==> src/rtl/booth_multiplier_param.sv <==
// booth_multiplier_param: iterative radix-4 Booth multiplier with result hold, flush and optional early termination.
module booth_multiplier_param #(
    parameter int WIDTH      = 64,
    parameter bit EARLY_TERM = 1
) (
    input  logic             clock,
    input  logic             reset_n,
    input  logic             mul_valid,
    output logic             mul_ready,
    input  logic             flush,
    input  logic             mulw,
    input  logic [1:0]       mul_signed,
    input  logic [WIDTH-1:0] multiplicand,
    input  logic [WIDTH-1:0] multiplier,
    output logic             mul_doing,
    output logic             out_valid,
    input  logic             out_ready,
    output logic [WIDTH-1:0] result_hi,
    output logic [WIDTH-1:0] result_lo
);
    localparam int H  = WIDTH / 2;
    localparam int AW = 2 * WIDTH + 2;
    localparam int YW = WIDTH + 3;
    localparam int CW = $clog2(WIDTH / 2 + 2);
    typedef enum logic [1:0] {IDLE, BUSY, DONE} state_t;
    state_t          state_q, state_d;
    logic [AW-1:0]   acc_q, acc_d, x_q, x_d, x2, pp, x_init;
    logic [YW-1:0]   y_q, y_d, y_init;
    logic [CW-1:0]   cnt_q, cnt_d;
    logic            mulw_q, mulw_d;
    logic            xe, ye, redundant, last;
    logic [WIDTH-1:0] x_n, y_n;
    logic [2:0]      sel;
    logic            unused;
    assign xe     = mul_signed[1] & (mulw ? multiplicand[H-1] : multiplicand[WIDTH-1]);
    assign ye     = mul_signed[0] & (mulw ? multiplier[H-1] : multiplier[WIDTH-1]);
    assign x_n    = mulw ? {{H{xe}}, multiplicand[H-1:0]} : multiplicand;
    assign y_n    = mulw ? {{H{ye}}, multiplier[H-1:0]} : multiplier;
    assign x_init = {{(AW-WIDTH){xe}}, x_n};
    assign y_init = {ye, ye, y_n, 1'b0};
    assign sel    = y_q[2:0];
    assign x2     = x_q << 1;
    assign pp     = (sel == 3'b001 || sel == 3'b010) ? x_q :
                    (sel == 3'b011)                  ? x2 :
                    (sel == 3'b100)                  ? ~x2 + AW'(1) :
                    (sel == 3'b101 || sel == 3'b110) ? ~x_q + AW'(1) : '0;
    // Remaining multiplier bits all equal means every further Booth digit is zero
    assign redundant = EARLY_TERM && (y_q == '0 || y_q == '1);
    assign last      = cnt_q == CW'(mulw_q ? WIDTH / 4 : WIDTH / 2);
    assign mul_ready = (state_q == IDLE) & ~flush;
    assign mul_doing = state_q == BUSY;
    assign out_valid = state_q == DONE;
    assign result_lo = out_valid ? (mulw_q ? {{H{acc_q[H-1]}}, acc_q[H-1:0]} : acc_q[WIDTH-1:0]) : '0;
    assign result_hi = (out_valid && !mulw_q) ? acc_q[2*WIDTH-1:WIDTH] : '0;
    assign unused    = ^acc_q[AW-1:2*WIDTH];
    always_comb begin
        state_d = state_q;
        acc_d   = acc_q;
        x_d     = x_q;
        y_d     = y_q;
        cnt_d   = cnt_q;
        mulw_d  = mulw_q;
        case (state_q)
            IDLE: if (mul_valid && mul_ready) begin
                state_d = BUSY;
                acc_d   = '0;
                x_d     = x_init;
                y_d     = y_init;
                cnt_d   = '0;
                mulw_d  = mulw;
            end
            BUSY: if (redundant) begin
                state_d = DONE;
            end else begin
                acc_d   = acc_q + pp;
                x_d     = x_q << 2;
                y_d     = {y_q[YW-1], y_q[YW-1], y_q[YW-1:2]};
                cnt_d   = cnt_q + CW'(1);
                state_d = last ? DONE : BUSY;
            end
            DONE: if (out_ready) state_d = IDLE;
            default: state_d = IDLE;
        endcase
        if (flush && state_q != IDLE) begin
            state_d = IDLE;
            acc_d   = '0;
        end
    end
    always_ff @(posedge clock or negedge reset_n) begin
        if (!reset_n) begin
            state_q <= IDLE;
            acc_q   <= '0;
            x_q     <= '0;
            y_q     <= '0;
            cnt_q   <= '0;
            mulw_q  <= 1'b0;
        end else begin
            state_q <= state_d;
            acc_q   <= acc_d;
            x_q     <= x_d;
            y_q     <= y_d;
            cnt_q   <= cnt_d;
            mulw_q  <= mulw_d;
        end
    end
endmodule

==> config.mk <==
export PLATFORM = ihp-sg13g2
export DESIGN_NAME = booth_multiplier_param
export DESIGN_NICKNAME = d
export VERILOG_FILES = /design/src/rtl/booth_multiplier_param.sv
export SDC_FILE = /design/constraint.sdc
export NUM_CORES = 2
export LEC_CHECK = 0
export ABC_AREA = 1
export BUFFER_PORTS_ARGS = -buffer_cell sg13g2_buf_1
export CORE_ASPECT_RATIO = 1.4
export CORE_MARGIN = 25
export CORE_UTILIZATION = 45
export CTS_CLUSTER_SIZE = 8
export DETAILED_ROUTE_END_ITERATION = 8
export PLACE_DENSITY = 0.69
export SLEW_MARGIN = 30
export SYNTH_ARGS = -nofsm -noshare
export SYNTH_HDL_FRONTEND = slang
export SYNTH_SLANG_ARGS = --single-unit
==> constraint.sdc <==
create_clock -name clock -period 6.3 [get_ports clock]
set_input_delay 0.63 -clock clock [delete_from_list [all_inputs] [get_ports clock]]
set_output_delay 0.63 -clock clock [all_outputs]
set_load 0.01 [all_outputs]
# Word-level counts from Yosys, hierarchy flattened
# Index checks and enable logic that the tools add are counted.
# totals
inputBits	136
regBits	336
out_inout_bits	131
word_cells	81
# classes
reduce_logical	17
add_sub_neg	4
n_mux	31
bitwise_logic	7
n_eq_ne	15
# op_table
cell	n
2-to-1 mux 130 bit	9
one-hot mux 130 bit (2 select lines)	2
2-to-1 mux 64 bit	5
adder 130 x 1 -> 130 bit (second input constant)	2
inverter 130 bit	2
one-hot mux 67 bit (2 select lines)	1
adder 130 bit	1
equality test 67 bit (second input constant)	1
zero test 67 bit	1
2-to-1 mux 67 bit	1
2-to-1 mux 66 bit	1
2-to-1 mux 6 bit	3
one-hot mux 6 bit (2 select lines)	1
2-to-1 mux 2 bit	5
equality test 3 bit (second input constant)	3
AND reduction 3 bit	3
adder 6 x 1 -> 6 bit (second input constant)	1
equality test 3 x 2 -> 1 bit (second input constant)	2
equality test 6 bit	1
inequality test 3 x 1 -> 1 bit (second input constant)	2
one-hot mux 2 bit (3 select lines)	1
AND reduction 2 bit	2
nonzero test 2 bit	2
AND 1 bit	3
other kinds (13)	19

# Depth between registers and ports, before layout
# logic_depth
ltp_word	10
depth_mapped	73
ltp_nobuf	71

# Worst setup path before layout
# OpenSTA, ideal clock, no wires.
# synth_path
kind	register -> register
startpoint	register x_q[1]
endpoint	register acc_q[127]
setup_ps	119
period_less_slack_ps	5252
required_time_ps	6181
stages_incl_launch_ff	62
slack_ps	1048
path_buffers	9
t_arrival_ps	5133
cell_sequence	dfrbpq_1 buf_8 nor2_2 nand3_1 buf_4 nor3_2 nand3_1 buf_4 nor3_2 nand4_1 nor2_2 nand2_2 nor2_2 nand2_2 nor2_2 nand2_2 nor2_2 nand2_2 (+26 left out) nand2_2 nor3_2 buf_4 nand3_1 buf_4 nand3_1 nand3_1 nand2_2 nand2b_1 buf_2 nor2_2 nand2_1 nor2_1 nor2_2 nand2_1 nand2b_1 nand3_1 nand2_2
# synth_via
elab_chain_cells	10
word_cells_on_any_way	12
cone_classes	3 x add/sub; 7 x mux; 2 x bitwise
# synth_lines
item	line	source
start, declared	27	logic [AW-1:0] acc_q, acc_d, x_q, x_d, x2, pp, x_init;
start signal, assigned	93	x_q <= '0;
start signal, assigned	100	x_q <= x_d;
inverter 130 bit	46	(sel == 3'b101 || sel == 3'b110) ? ~x_q + AW'(1) : '0;
adder 130 x 1 -> 130 bit	46	
2-to-1 mux 130 bit	46	
2-to-1 mux 130 bit	45	(sel == 3'b100) ? ~x2 + AW'(1) :
2-to-1 mux 130 bit	44	(sel == 3'b011) ? x2 :
2-to-1 mux 130 bit (*)	43	assign pp = (sel == 3'b001 || sel == 3'b010) ? x_q :
adder 130 bit (*)	75	acc_d = acc_q + pp;
2-to-1 mux 130 bit (*)	72	BUSY: if (redundant) begin
one-hot mux 130 bit (2 select lines) (*)	63	case (state_q)
2-to-1 mux 130 bit (*)	84	if (flush && state_q != IDLE) begin
end signal, assigned	92	acc_q <= '0;
end signal, assigned	99	acc_q <= acc_d;
end, declared	27	
# Every way passes the cells marked *; elsewhere a longest branch is shown, timed or not. The select of a mux whose other input is x is not followed.
# A chain may end at the register's enable or synchronous reset.

# Worst setup path in the final report
# layout_path
startpoint	register x_q[5]
endpoint	register acc_q[127]
# Same word-level chain as after synthesis.

==> impl_metrics.toml <==
[yosys]
avgSynthCellArea_um2 = 11.3
synth_comb_area_leader = "simple AND/OR/NAND/NOR gates"
netlist_area_um2 = 51500
synth_mux_area_share_pct = 0.0353
postSynthCellCount = 4538
synth_compound_area_share_pct = 19.5
yosys.area.top_type = "dfrbpq_1"
synth_top_area_share_pct = 31.6
synth_fp_nets = 4674
ys.warnings.count = 1
yosysUniqueCellTypes = 34
yosys.area_share.simple_pct = 32.3
synth_xor_area_share_pct = 4.66
synth_seq_area_share_pct = 31.6
synth_area_leaders = "dfrbpq_1 (32%), nand2_1 (13%), o21ai_1 (8.9%)"
yosys_register_bits = 332

[setup_path]
worst_setup_path_start_kind = "register"
worstSetupPathType = "reg -> reg"
r2r_cells = 55
reg2reg_from = "x_q[5]$_DFFE_PN0P_"
crit_path_end_kind = "register"
cpMostUsedCell = "nor2_2"
cp_num_cells = 55
worstSetupEndpoint = "acc_q[127]$_DFFE_PN0P_"
crit_fanout = 5
arrival_ps = 6220
crit_required_ps = 6470
r2r_slack_ps = 250
cpPeakStageDelay_ps = 230
cpMaxStageDelayCell = "nand4_1"
worst-path-buf-inv = 3
cp_top_family = "simple AND/OR/NAND/NOR gates"
r2r-end = "acc_q[127]$_DFFE_PN0P_"
crit_start = "x_q[5]$_DFFE_PN0P_"

[sta]
min_period_ps = 6050
max_freq_ghz = 0.165
drv_fanout = 0
hold_viol_final = 0
final_max_slew_viol_count = 0
worst_slack_ps = 251
finClkSkew_ps = 13.4
tns_ps = 0
grt_setup_unrepaired = "yes"
fin_crit_sh_pct = 96.0
finalSetupViolations = 0
maxSlewHeadroom_pct = 74.8
worst_pin_slew_ps = 632

[floorplanning]
initial_core_util_pct = 45.5
core_um2 = 113000
die_area_um2 = 151000
taps = 0
ios = 267
die_w_um = 336
die_h_um = 450
rows = 105

[global_routing]
grt_use_total_pct = 10.3
antenna_found_initial = 0
grt_pass1_wl_um = 186000
grt_max_degree = 9
grt_pass1_vias = 28000
overflow = 0

[routing]
wl_per_cell_um = 25.0
ant_nets = 0
vias = 30000
drt-total-wl_um = 123000
drt-pass1-iter-count = 5
drt_iter0_markers = 1792
via_per_inst = 6.09
drcViolationCount = 0

[clocking]
cts_sinks = 332
cts.htree.levels = 3
clock_latency_ps = 290
cts-root-buf = "buf_16"
clk_pin_slew_ps = 30
cts_made_buffers = 51
cts_tree = "built"
clk_path_buf_depth = 3

[placement]
dp_slack_ps = 66.3
gp_congestion = 0.559
port_buffers = 266
dp_hpwl_um = 102000
placed_area_um2 = 52900

[power]
power.density_nw_per_um2 = 232
p_leak_nw = 3760
finalPower_w = 0.0130
ir_worst_vdd_mv = 11.2

[layout]
fin_nets = 5050
finalInstanceArea_um2 = 56100
antenna_cells = 0
areaGrowthSynthToFinish_pct = 8.94
drive_above_1_share_pct = 3.33

[status]
outcome = "finished clean"

[min_path]
hp-class = "reg -> reg"

[run]
drv_cap = 0
-- registers in the layout, summed over array words and instances (netlist names) --
signal	cells
cnt_q	6
x_q	128
y_q	67
mulw_q	1
state_q	2
acc_q	128
-- layer usage --
layer   wire [µm]  global-route usage, %
Metal5         67                      0
Metal2      64800                   26.3
Metal3      51800                   15.6
Metal4       6200                  0.156
-- Yosys cell counts (all sizes together) --
master,count
a21o,34
a21oi,342
a221oi,31
a22oi,135
and2,34
and3,5
buf,346
dfrbpq,332
dlygate4sd2,1
inv,567
mux2,1
nand2,919
nand2b,75
nand3,239
nand3b,11
nand4,60
nor2,566
nor2b,70
nor3,61
nor4,38
o21ai,504
or2,1
or3,1
xnor2,160
xor2,5
-- worst min-delay path by stage --
stage / startpoint / to / cells after the start
floorplan: cnt_q[4]$_DFFE_PN0P_ / cnt_q[4]$_DFFE_PN0P_ / 2
global placement: cnt_q[4]$_DFFE_PN0P_ / cnt_q[4]$_DFFE_PN0P_ / 2
detailed placement: acc_q[125]$_DFFE_PN0P_ / acc_q[125]$_DFFE_PN0P_ / 2
CTS: acc_q[125]$_DFFE_PN0P_ / acc_q[125]$_DFFE_PN0P_ / 2
global route: acc_q[125]$_DFFE_PN0P_ / acc_q[125]$_DFFE_PN0P_ / 2
finish: acc_q[125]$_DFFE_PN0P_ / acc_q[125]$_DFFE_PN0P_ / 2
-- repair_timing --
action,in CTS,in global routing
hold buffers,0,0
setup endpoints to repair,0,18
resized for setup,0,41
setup buffers,0,57
-- final cells by class --
class                      count  area, µm²
clock buffer                  57       2590
fill                        7102      57100
clock inverter                 1       10.9
inverter                     567       3100
sequential                   332      16300
timing repair buffer         670       4900
multi-input combinational   3292      29200
-- logic make-up (layout without fill, tap and decap cells) --
group | after synthesis | in the layout
muxes | 1 | 1
and+or+nand+nor | 2080 | 2080
buffers and inverters | 914 | 1295
xor gates and xnor gates | 165 | 165
AOI/OAI and AO/OA | 1046 | 1046
DFF | 332 | 332
-- placed cells by master, fill, tap and decap left out, types with 38 or more instances in the layout --
| cell | instances |
|---|---|
| buf_16 | 57 |
| nor3_1 | 53 |
| nand2_1 | 885 |
| dfrbpq_1 | 328 |
| nand3_1 | 239 |
| o21ai_1 | 504 |
| nor2_1 | 534 |
| buf_1 | 658 |
| nor4_1 | 38 |
| nand2b_1 | 73 |
| nor2b_1 | 69 |
| nand4_1 | 60 |
| inv_1 | 558 |
| a21oi_1 | 338 |
| xnor2_1 | 160 |
| a22oi_1 | 135 |
-- per-stage QoR --
| step | std cells | hold slack [ps] | utilization, % |
|---|---|---|---|
| after floorplan | 4538 | 267 | - |
| after global placement | 4804 | 284 | 46.7 |
| after detailed placement | 4804 | 287 | 46.7 |
| after CTS | 4862 | 296 | 49.0 |
| after global routing | 4919 | 309 | 49.5 |
| final | 4919 | 291 | 49.5 |
-- report_power, final --
part | internal, W | switching [W]
clock | 0.00132 | 0.000679
combinational | 0.00211 | 0.00425
sequential | 0.00416 | 0.000514
-- worst reg2reg max path: cells and delay by family (launching register included) --
kind	cells	stage delay, ps
buffers and inverters	3	310
flip-flops	1	200
AND/OR/NAND/NOR	52	5460
No activity file was read; power rests on OpenSTA's default activity.
